## config.mk

```make
export PLATFORM = asap7
export DESIGN_NAME = mult_div_unit
export DESIGN_NICKNAME = d
export VERILOG_FILES = /design/src/rtl/mult_div_unit_pkg.sv /design/src/rtl/md_sign_fix.sv /design/src/rtl/mult_div_unit.sv
export SDC_FILE = /design/constraint.sdc
export NUM_CORES = 1
export LEC_CHECK = 0
export BUFFER_PORTS_ARGS = -buffer_cell BUFx2_ASAP7_75t_R
export CAP_MARGIN = 20
export CORE_MARGIN = 2
export CORE_UTILIZATION = 55
export CORNER = WC
export CTS_BUF_LIST = BUFx16f_ASAP7_75t_R
export CTS_CLUSTER_SIZE = 14
export DETAILED_ROUTE_END_ITERATION = 8
export PLACE_DENSITY = 0.75
export RECOVER_POWER = 50
export SETUP_SLACK_MARGIN = 20.0
export SYNTH_ARGS = -nofsm -noshare
export SYNTH_HDL_FRONTEND = slang
export SYNTH_HIERARCHICAL = 1
export SYNTH_MINIMUM_KEEP_SIZE = 0
export SYNTH_SLANG_ARGS = --single-unit
```

## constraint.sdc

```tcl
# times in ps, capacitances in fF
create_clock -name clk -period 3020 [get_ports clk]
set_input_delay 604 -clock clk [delete_from_list [all_inputs] [get_ports clk]]
set_output_delay 604 -clock clk [all_outputs]
set_load 10 [all_outputs]
```

## src/rtl/mult_div_unit_pkg.sv

```systemverilog
// Shared encodings for the EX-stage multiply/divide unit: operation codes,
// FSM states and the default operand width.
package mult_div_unit_pkg;

    localparam int MD_WIDTH = 32;

    localparam logic [2:0] MDOP_MULT  = 3'd0;
    localparam logic [2:0] MDOP_MULTU = 3'd1;
    localparam logic [2:0] MDOP_DIV   = 3'd2;
    localparam logic [2:0] MDOP_DIVU  = 3'd3;
    localparam logic [2:0] MDOP_MTHI  = 3'd4;
    localparam logic [2:0] MDOP_MTLO  = 3'd5;

    typedef enum logic [2:0] {
        IDLE,
        MUL,
        DIV,
        FIX,
        DONE
    } md_state_t;

endpackage

```

## src/rtl/md_sign_fix.sv

```systemverilog
// Combinational sign handling for the multiply/divide datapath: operand
// magnitudes going in, and sign-corrected HI/LO coming out.
module md_sign_fix #(
    parameter int WIDTH = 32
) (
    input  logic [WIDTH-1:0]   op_a,
    input  logic [WIDTH-1:0]   op_b,
    input  logic               is_signed,
    input  logic               is_div,
    input  logic [2*WIDTH-1:0] raw,
    output logic [WIDTH-1:0]   mag_a,
    output logic [WIDTH-1:0]   mag_b,
    output logic [WIDTH-1:0]   res_hi,
    output logic [WIDTH-1:0]   res_lo
);

    function automatic logic [WIDTH-1:0] cond_neg(input logic [WIDTH-1:0] v, input logic neg);
        return neg ? (~v + WIDTH'(1)) : v;
    endfunction

    function automatic logic [2*WIDTH-1:0] cond_neg2(input logic [2*WIDTH-1:0] v, input logic neg);
        return neg ? (~v + (2*WIDTH)'(1)) : v;
    endfunction

    logic signed [WIDTH-1:0] sa;
    logic signed [WIDTH-1:0] sb;
    logic                    neg_a;
    logic                    neg_b;
    logic [2*WIDTH-1:0]      prod;

    assign sa    = op_a;
    assign sb    = op_b;
    assign neg_a = is_signed && (sa < 0);
    assign neg_b = is_signed && (sb < 0);
    assign mag_a = cond_neg(op_a, neg_a);
    assign mag_b = cond_neg(op_b, neg_b);
    assign prod  = cond_neg2(raw, neg_a ^ neg_b);

    // raw is {upper, lower}: product halves for MUL, {remainder, quotient} for DIV
    always_comb begin
        res_hi = prod[2*WIDTH-1:WIDTH];
        res_lo = prod[WIDTH-1:0];
        if (is_div) begin
            if (op_b == '0) begin
                res_lo = '1;
                res_hi = op_a;
            end else begin
                res_lo = cond_neg(raw[WIDTH-1:0], neg_a ^ neg_b);
                res_hi = cond_neg(raw[2*WIDTH-1:WIDTH], neg_a);
            end
        end
    end

endmodule

```

## src/rtl/mult_div_unit.sv

```systemverilog
// Iterative multiply/divide unit beside the EX-stage ALU: one bit per cycle,
// result lands in HI/LO and stall freezes dependents while it runs.
module mult_div_unit
    import mult_div_unit_pkg::*;
#(
    parameter int WIDTH = MD_WIDTH,
    parameter int CNT_W = 6
) (
    input  logic             clk,
    input  logic             rst,
    input  logic             start,
    input  logic [2:0]       mdop,
    input  logic [WIDTH-1:0] a,
    input  logic [WIDTH-1:0] b,
    output logic             busy,
    output logic             done,
    output logic             stall,
    output logic [WIDTH-1:0] hi,
    output logic [WIDTH-1:0] lo
);

    localparam int IDX_W = $clog2(WIDTH);

    md_state_t          state;
    logic [CNT_W-1:0]   cnt;
    logic [2*WIDTH-1:0] acc;
    logic [WIDTH-1:0]   op_a;
    logic [WIDTH-1:0]   op_b;
    logic               is_signed;
    logic               is_div;
    logic [WIDTH-1:0]   mag_a;
    logic [WIDTH-1:0]   mag_b;
    logic [WIDTH-1:0]   res_hi;
    logic [WIDTH-1:0]   res_lo;

    md_sign_fix #(.WIDTH(WIDTH)) u_sign_fix (
        .op_a      (op_a),
        .op_b      (op_b),
        .is_signed (is_signed),
        .is_div    (is_div),
        .raw       (acc),
        .mag_a     (mag_a),
        .mag_b     (mag_b),
        .res_hi    (res_hi),
        .res_lo    (res_lo)
    );

    logic [IDX_W-1:0]   bit_idx;
    logic [WIDTH:0]     mul_sum;
    logic [2*WIDTH-1:0] mul_next;
    logic [WIDTH:0]     div_trial;
    logic [WIDTH+1:0]   div_diff;
    logic               div_ge;
    logic [WIDTH-1:0]   div_rem;
    logic [2*WIDTH-1:0] div_next;
    logic               cnt_last;

    // Multiplier bits are taken LSB first, dividend bits MSB first, straight
    // from the latched magnitudes so the accumulator can start at zero.
    assign bit_idx   = cnt[IDX_W-1:0];
    assign mul_sum   = {1'b0, acc[2*WIDTH-1:WIDTH]} + (mag_b[bit_idx] ? {1'b0, mag_a} : '0);
    assign mul_next  = {mul_sum, acc[WIDTH-1:1]};
    assign div_trial = {acc[2*WIDTH-1:WIDTH], mag_a[~bit_idx]};
    assign div_diff  = {1'b0, div_trial} - {2'b00, mag_b};
    assign div_ge    = ~div_diff[WIDTH+1];
    assign div_rem   = div_ge ? div_diff[WIDTH-1:0] : div_trial[WIDTH-1:0];
    assign div_next  = {div_rem, acc[WIDTH-2:0], div_ge};
    assign cnt_last  = (cnt == CNT_W'(WIDTH - 1));

    assign stall = busy || (state == IDLE && start && mdop <= MDOP_DIVU);

    always_ff @(posedge clk) begin
        if (rst) begin
            state <= IDLE;
            cnt   <= '0;
            hi    <= '0;
            lo    <= '0;
            busy  <= 1'b0;
            done  <= 1'b0;
        end else begin
            case (state)
                IDLE, DONE: begin
                    done  <= 1'b0;
                    state <= IDLE;
                    if (start) begin
                        case (mdop)
                            MDOP_MULT, MDOP_MULTU: begin
                                op_a      <= a;
                                op_b      <= b;
                                is_signed <= (mdop == MDOP_MULT);
                                is_div    <= 1'b0;
                                acc       <= '0;
                                cnt       <= '0;
                                busy      <= 1'b1;
                                state     <= MUL;
                            end
                            MDOP_DIV, MDOP_DIVU: begin
                                op_a      <= a;
                                op_b      <= b;
                                is_signed <= (mdop == MDOP_DIV);
                                is_div    <= 1'b1;
                                acc       <= '0;
                                cnt       <= '0;
                                busy      <= 1'b1;
                                state     <= DIV;
                            end
                            MDOP_MTHI: hi <= a;
                            MDOP_MTLO: lo <= a;
                            default: ;
                        endcase
                    end
                end
                MUL: begin
                    acc <= mul_next;
                    cnt <= cnt + CNT_W'(1);
                    if (cnt_last) state <= FIX;
                end
                DIV: begin
                    acc <= div_next;
                    cnt <= cnt + CNT_W'(1);
                    if (cnt_last) state <= FIX;
                end
                FIX: begin
                    hi    <= res_hi;
                    lo    <= res_lo;
                    busy  <= 1'b0;
                    done  <= 1'b1;
                    state <= DONE;
                end
                default: state <= IDLE;
            endcase
        end
    end

endmodule

```

==> flow_summary.json, run 1 <==
{
  "rsz0062_at_grt": "no",
  "dp_slack_ps": 1522,
  "setup_viol": 0,
  "max_slew.worst_pin.slew_ps": 525.0,
  "synth.area.top_cells": "DFFHQNx1 19%, XNOR2x2 8.5%, AO21x1 6.6%",
  "cts_tree": "done",
  "io_pins": 137,
  "ys_seq_elements": 205,
  "startpoint": "op_b[0]",
  "synthAdderAreaFrac_pct": 2.954,
  "async_flop_share_pct": 0,
  "path_max_fanout": 40,
  "cts_buffers": 18,
  "endpoint": "acc[59]",
  "finalNetCount": 2821,
  "syn_nets": 2900,
  "clkSinkCount": 205,
  "worstSetupStartpointType": "flip-flop",
  "vias": 25850,
  "setup_tns_ps": 0,
  "drtAntennaViolNets": 0,
  "reg2reg_from": "op_b[0]",
  "violations": "max-slew violations",
  "cts.clk_slew.worst_paths_ps": 18,
  "drt-m2-wl_um": 2937,
  "syn_inst": 2828,
  "drc_errors": 0,
  "status": "finished, violations left",
  "min-delay-start": "cnt[5]",
  "r2r_setup_slack_ps": 1494,
  "portBuffers": 136,
  "grt_pass1_vias": 22230,
  "finalWorstSetupSlack_ps": 1494,
  "clk_latency_ps": 103,
  "start_util_pct": 56.10,
  "diodes": 0,
  "synth-compound-area-share_pct": 27.71,
  "reg2regPathDepth": 25,
  "ys_seq_area_share_pct": 18.66,
  "grt_max_degree": 100,
  "slowest_stage": "NAND2x1",
  "hold_viol": 0,
  "routed_via_density": 8.825,
  "rows": 88,
  "die_width_um": 28.13,
  "relSlewSlack_pct": -64.05,
  "yosys.area_share.simple_pct": 26.67,
  "synth_comb_area_leader": "compound AO/OA/AOI/OAI gates",
  "cts_resized": 0,
  "fillerInstances": 3060,
  "yosysTopAreaCellShare_pct": 18.66,
  "drt-initial-drc-count": 856,
  "cp.required_ps": 3099,
  "crit_top_cell": "OR4x1",
  "post-cts-setup-buffers": 0,
  "m4_length_um": 1140,
  "core_sq_um": 571.0,
  "period_share_pct": 50.51,
  "die_h_um": 28.13,
  "synth.top_cells.by_count": "294 x INVx1, 254 x BUFx2, 241 x AO21x1, 213 x NAND2x1, 205 x DFFHQNx1",
  "critical_path_class": "reg -> reg",
  "yosys_warnings": 33,
  "cts-root-buf": "BUFx16f",
  "synth_ff_type": "DFFHQNx1",
  "area_growth_pct": 1.361,
  "globalplace.congestion": 0.6318,
  "slew_violations": 279,
  "wl_m3_um": 3990,
  "synth_top_cell_by_area": "DFFHQNx1",
  "drive_gt1_share_pct": 41.45,
  "fmax_mhz": 655.5,
  "grt_pass1_wl_um": 12390,
  "dp_hpwl_um": 6362,
  "ys_types": 46,
  "overflow": 0,
  "dieArea_sq_um": 791.4,
  "end_kind": "flip-flop",
  "wl_per_cell_um": 2.852,
  "multi_input_area_sq_um": 227.8,
  "synth-xor-area-share_pct": 13.79,
  "wirelength_um": 8353,
  "r2r_end": "acc[59]",
  "first_pass_iters": 5,
  "clockBufferDepth": 3,
  "regArea_sq_um": 59.79,
  "slowest_delay_ps": 131,
  "fin_crit_ps": 1526,
  "grt_use_total_pct": 11.94,
  "fin_skew_ps": 10.83,
  "arrival_ps": 1605,
  "syn_area_sq_um": 320.3,
  "hold_buffers": 0,
  "avgSynthCellArea_sq_um": 0.1133,
  "post-synth-top-count-cell": "INVx1",
  "holdCritPathClass": "reg -> reg",
  "timing.hold.ws_ps": 78.18,
  "h-tree-depth": 1,
  "timing.max_cap.violations": 0
}
==> metrics by stage <==
stage / instance area [sq um] / utilization (%) / std cells
3_5_place_dp: 318.2 / 55.73 / 2905
2_1_floorplan: 320.3 / - / 2828
3_3_place_gp: 318.2 / 55.73 / 2905
5_1_grt: 324.7 / 56.86 / 2929
4_1_cts: 324.8 / 56.89 / 2929
6_report: 324.7 / 56.86 / 2929
==> registers in the layout, summed over array words and instances (netlist names) <==
signal	cells
acc	64
hi	32
lo	32
op_a	32
op_b	32
cnt	6
state	3
busy	1
done	1
is_div	1
is_signed	1
==> worst max-delay path: cells and delay by family, from the launching register on <==
family	cells	cell delay, ps
simple gates	10	727
flops	1	73
compound gates	9	363
buf+inv	3	144
xor+xnor	2	102
fa+ha+maj	1	68
==> how the worst min path moves through the flow <==
stage / end / slack, ps / cells after the start
final: cnt[5] / 78 / 1
after global routing: cnt[5] / 81 / 1
after CTS: cnt[5] / 78 / 1
after detailed placement: cnt[5] / 78 / 1
after global placement: cnt[5] / 76 / 1
after floorplan: cnt[5] / 74 / 1
==> layout by cell type, fill, tap and decap left out, types with 5 or more instances in the layout <==
| cell | instances |
|---|---|
| XOR2x2 | 102 |
| NOR3x1 | 5 |
| AND3x1 | 154 |
| INVx1 | 296 |
| NAND2x1 | 213 |
| MAJx2 | 69 |
| NOR2x1 | 35 |
| OR4x1 | 92 |
| AOI22x1 | 8 |
| AND2x2 | 149 |
| DFFHQNx1 | 204 |
| OA21x2 | 194 |
| NAND3x1 | 8 |
| BUFx3 | 7 |
| OR3x1 | 124 |
| AND5x1 | 5 |
| AO21x1 | 241 |
| OAI21x1 | 48 |
| AO221x1 | 56 |
| BUFx16f | 19 |
| AO22x1 | 5 |
| AOI21x1 | 32 |
| OA211x2 | 114 |
| OA22x2 | 7 |
| BUFx2 | 160 |
| OR2x2 | 95 |
| AO32x1 | 19 |
| OA31x2 | 28 |
| XNOR2x2 | 169 |
| OR5x1 | 22 |
| AO31x2 | 8 |
| AND4x1 | 24 |
| AOI211x1 | 11 |
==> layout make-up <==
cell class | instances | area share [%]
Multi-Input combinational cell | 2061 | 70.17
Sequential cell | 205 | 18.42
Inverter | 296 | 4.006
Timing Repair Buffer | 167 | 3.781
Clock buffer | 19 | 1.877
Tap cell | 176 | 1.581
Clock inverter | 5 | 0.1706
==> routing by layer <==
layer / share of wire [%] / global-route usage, %
M7: 0 / 0
M6: 0 / 0
M5: 3.4 / 2.553
M4: 14 / 3.034
M3: 48 / 24.38
M2: 35 / 27.81
==> cell families (layout without fill, tap and decap cells) <==
logic type,count (synthesis),count (layout)
simple gates,934,934
compound gates,781,781
buf+inv,562,487
xor+xnor,275,275
flops,205,205
fa+ha+maj,71,71
Power of run 1 is left out: the tool's default activity adds up to more than one toggle a clock period on the data nets, which glitch-free logic cannot reach.
==> run 2: changes to the inputs <==
==> constraint.sdc (replaced) <==
# times in ps, capacitances in fF
create_clock -name clk -period 1420 [get_ports clk]
set_input_delay 284 -clock clk [delete_from_list [all_inputs] [get_ports clk]]
set_output_delay 284 -clock clk [all_outputs]
set_load 10 [all_outputs]
==> run 2 against run 1 <==
The flow still finishes with violations (max-slew violations); worst setup slack got worse by 1400 ps; first-iteration DRC count decreased by 5.4%; hold slack got worse by 1.1 ps; flip-flop and latch count unchanged; die area unchanged.
==> flow_summary.json, run 2 (synthesis results as in run 1) <==
{
  "clockBufferDepth": 3,
  "end_kind": "flip-flop",
  "start_util_pct": 56.10,
  "largest_reg_flops": 64,
  "die_width_um": 28.13,
  "most-common-layout-cells": "295 x INVx1, 241 x AO21x1, 213 x NAND2x1, 204 x DFFHQNx1, 194 x OA21x2",
  "period_share_pct": 96.82,
  "grt_pass1_wl_um": 12370,
  "fin_crit_ps": 1375,
  "h-tree-depth": 1,
  "cp_top_family": "compound AO/OA/AOI/OAI gates",
  "rsz0062_at_grt": "no",
  "core_sq_um": 571.0,
  "grt_use_total_pct": 11.91,
  "clkSinkCount": 205,
  "holdCritPathClass": "reg -> reg",
  "max_slew.worst_pin.slew_ps": 501.9,
  "timing.hold.ws_ps": 77.04,
  "slowest_delay_ps": 103,
  "worstSetupStartpointType": "flip-flop",
  "diodes": 0,
  "slowest_stage": "OR5x2",
  "regMostFlops": "acc",
  "die_h_um": 28.13,
  "cts_buffers": 18,
  "drtAntennaViolNets": 0,
  "cts-root-buf": "BUFx16f",
  "vias": 26050,
  "first_pass_iters": 6,
  "status": "finished, violations left",
  "cts_tree": "done",
  "fillerInstances": 3001,
  "routed_via_density": 8.823,
  "finalNetCount": 2845,
  "cts.clk_slew.worst_paths_ps": 19,
  "area_growth_pct": 1.948,
  "hold_viol": 0,
  "portBuffers": 136,
  "arrival_ps": 1464,
  "clk_latency_ps": 102,
  "path_max_fanout": 5,
  "crit_top_cell": "OR5x2",
  "overflow": 0,
  "io_pins": 137,
  "critical_path_class": "reg -> reg",
  "grt_pass1_vias": 22400,
  "wirelength_um": 8391,
  "setup_tns_ps": 0,
  "final_common_cell": "INVx1",
  "path_buf_inv": 2,
  "drt-initial-drc-count": 810,
  "slew_violations": 282,
  "rows": 88,
  "fin_skew_ps": 8.547,
  "wl_per_cell_um": 2.842,
  "violations": "max-slew violations",
  "cp.required_ps": 1509,
  "setup_viol": 0,
  "dieArea_sq_um": 791.4,
  "hold_buffers": 0,
  "globalplace.congestion": 0.6333,
  "grt_max_degree": 100,
  "drc_errors": 0,
  "fmax_mhz": 727.4,
  "timing.max_cap.violations": 0,
  "relSlewSlack_pct": -56.85,
  "drive_gt1_share_pct": 41.99,
  "dp_hpwl_um": 6397
}
==> run 2: stage by stage <==
step / utilization (%) / cells / area, sq um / setup slack, ps
floorplan: - / 2828 / 320.3 / 86.47
global placement: 55.91 / 2917 / 319.2 / 43.22
detailed placement: 55.91 / 2917 / 319.2 / 31.83
CTS: 57.07 / 2941 / 325.9 / 22.97
global route: 57.19 / 2953 / 326.5 / 18.80
finish: 57.19 / 2953 / 326.5 / 45.16
==> run 2: timing repair <==
action | CTS | global route
setup endpoints to repair | 0 | 6
setup buffers | 0 | 12
gates resized for setup | 0 | 1
==> run 2: worst paths after layout <==
path            from       to  slack [ps]  cells past startpoint
min           cnt[5]   cnt[5]          77                      1
max reg2reg  op_a[0]  acc[60]          45                     27
min reg2reg   cnt[5]   cnt[5]          77                      1
max          op_a[0]  acc[60]          45                     27
==> run 2: cell type report <==
class | instances | area [sq um] | share of cell area [%]
timing repair buffer | 191 | 14.14 | 4.331
inverter | 296 | 13.02 | 3.987
clock inverter | 5 | 0.5540 | 0.1697
clock buffer | 19 | 6.094 | 1.866
tap | 176 | 5.132 | 1.572
multi-input combinational | 2061 | 227.8 | 69.76
sequential | 205 | 59.79 | 18.31
==> run 2: routing by layer <==
layer / track usage, % / vias to the layer above / share of wire, % / wire length (um)
M3: 24.63 / 2259 / 48 / 4037
M5: 2.299 / 0 / 3.2 / 270
M2: 27.68 / 13970 / 35 / 2967
M6: 0 / 0 / 0 / 0
M4: 2.942 / 200 / 13 / 1116
M1: - / 9621 / - / -
M7: 0 / - / 0 / 0
Power of run 2 is left out for the same reason.
==> run 3: changes to the inputs <==
--- a/config.mk
+++ b/config.mk
@@ -13,7 +13,7 @@
 export CTS_BUF_LIST = BUFx16f_ASAP7_75t_R
 export CTS_CLUSTER_SIZE = 14
 export DETAILED_ROUTE_END_ITERATION = 8
-export PLACE_DENSITY = 0.75
+export PLACE_DENSITY = 0.84
 export RECOVER_POWER = 50
 export SETUP_SLACK_MARGIN = 20.0
 export SYNTH_ARGS = -nofsm -noshare
==> run 3 against run 2 <==
The flow still finishes with violations (max-slew violations); cell count hardly changed; clock skew is 2.5 ps higher; global-route usage is 0.34 points lower; critical path type unchanged; critical endpoint unchanged; largest cell class unchanged.
==> flow_summary.json, run 3 (synthesis results as in run 1) <==
{
  "holdCritPathClass": "reg -> reg",
  "dieArea_sq_um": 791.4,
  "violations": "max-slew violations",
  "finalNetCount": 2843,
  "drc_errors": 0,
  "core_sq_um": 571.0,
  "drive_gt1_share_pct": 42.00,
  "path_max_fanout": 4,
  "portBuffers": 136,
  "end_kind": "flip-flop",
  "rsz0062_at_grt": "no",
  "final_common_cell": "INVx1",
  "cts.clk_slew.worst_paths_ps": 17,
  "cp_top_family": "compound AO/OA/AOI/OAI gates",
  "grt_pass1_wl_um": 12140,
  "fmax_mhz": 719.6,
  "most-common-layout-cells": "294 x INVx1, 241 x AO21x1, 213 x NAND2x1, 204 x DFFHQNx1, 194 x OA21x2",
  "dp_hpwl_um": 6291,
  "critical_path_class": "reg -> reg",
  "start_util_pct": 56.10,
  "arrival_ps": 1478,
  "fin_skew_ps": 11.02,
  "first_pass_iters": 4,
  "finalWorstSetupSlack_ps": 30.40,
  "grt_pass1_vias": 22430,
  "relSlewSlack_pct": -48.52,
  "drtAntennaViolNets": 0,
  "hold_buffers": 0,
  "routed_via_density": 8.853,
  "status": "finished, violations left",
  "worstSetupStartpointType": "flip-flop",
  "diodes": 0,
  "slowest_stage": "OR5x2",
  "wirelength_um": 8126,
  "clk_latency_ps": 103,
  "path_buf_inv": 2,
  "dp_slack_ps": 35.47,
  "period_share_pct": 97.86,
  "cp.required_ps": 1509,
  "die_width_um": 28.13,
  "h-tree-depth": 1,
  "timing.max_cap.violations": 0,
  "slowest_delay_ps": 102,
  "die_h_um": 28.13,
  "clockBufferDepth": 3,
  "largest_reg_flops": 64,
  "setup_viol": 0,
  "hold_viol": 0,
  "drt-initial-drc-count": 879,
  "wl_per_cell_um": 2.753,
  "grt_use_total_pct": 11.58,
  "setup_tns_ps": 0,
  "overflow": 0,
  "crit_top_cell": "OR5x2",
  "cts_tree": "done",
  "vias": 26130,
  "max_slew.worst_pin.slew_ps": 475.3,
  "regMostFlops": "acc",
  "clkSinkCount": 205,
  "rows": 88,
  "globalplace.congestion": 0.6501,
  "io_pins": 137,
  "slew_violations": 138,
  "grt_max_degree": 99,
  "cts_buffers": 18,
  "post-route-util_pct": 57.20,
  "fin_crit_ps": 1390,
  "area_growth_pct": 1.962,
  "cts-root-buf": "BUFx16f"
}
[run 3: per-layer routing]
layer	vias up	track usage [%]	wire length (um)
M1	9617	-	-
M6	2	0	9
M2	13760	27.18	2768
M5	12	1.732	205
M3	2545	23.40	3845
M4	195	3.657	1288
M7	-	0.1052	8
[run 3: timing repair]
action	in CTS	in global routing
setup buffers	0	11
resized for setup	0	3
endpoints found under the setup margin	1	6
pin swaps	1	11
hold endpoints to repair	0	0
[run 3: path summary, 6_finish.rpt]
check / from / endpoint / slack, ps / cells past startpoint
worst max-delay path: op_a[2] / acc[60] / 30 / 27
worst max register to register: op_a[2] / acc[60] / 30 / 27
worst min register to register: cnt[5] / cnt[5] / 76 / 1
worst min-delay path: cnt[5] / cnt[5] / 76 / 1
[run 3: through the flow]
step           cell area [sq um]  hold slack, ps  cells
6_report                   326.6           76.44   2952
4_1_cts                    325.8           76.95   2941
3_3_place_gp               319.1           76.21   2916
2_1_floorplan              320.3           74.06   2828
5_1_grt                    326.6           80.88   2952
3_5_place_dp               319.1           76.71   2916
[run 3: cell type report]
type,instances,area (sq um)
fill,2781,244.4
multi-input combinational,2061,227.8
timing repair buffer,189,14.11
sequential,205,59.79
clock buffer,19,6.094
inverter,296,13.05
tap,176,5.132
clock inverter,6,0.5978
Power of run 3 is left out for the same reason.
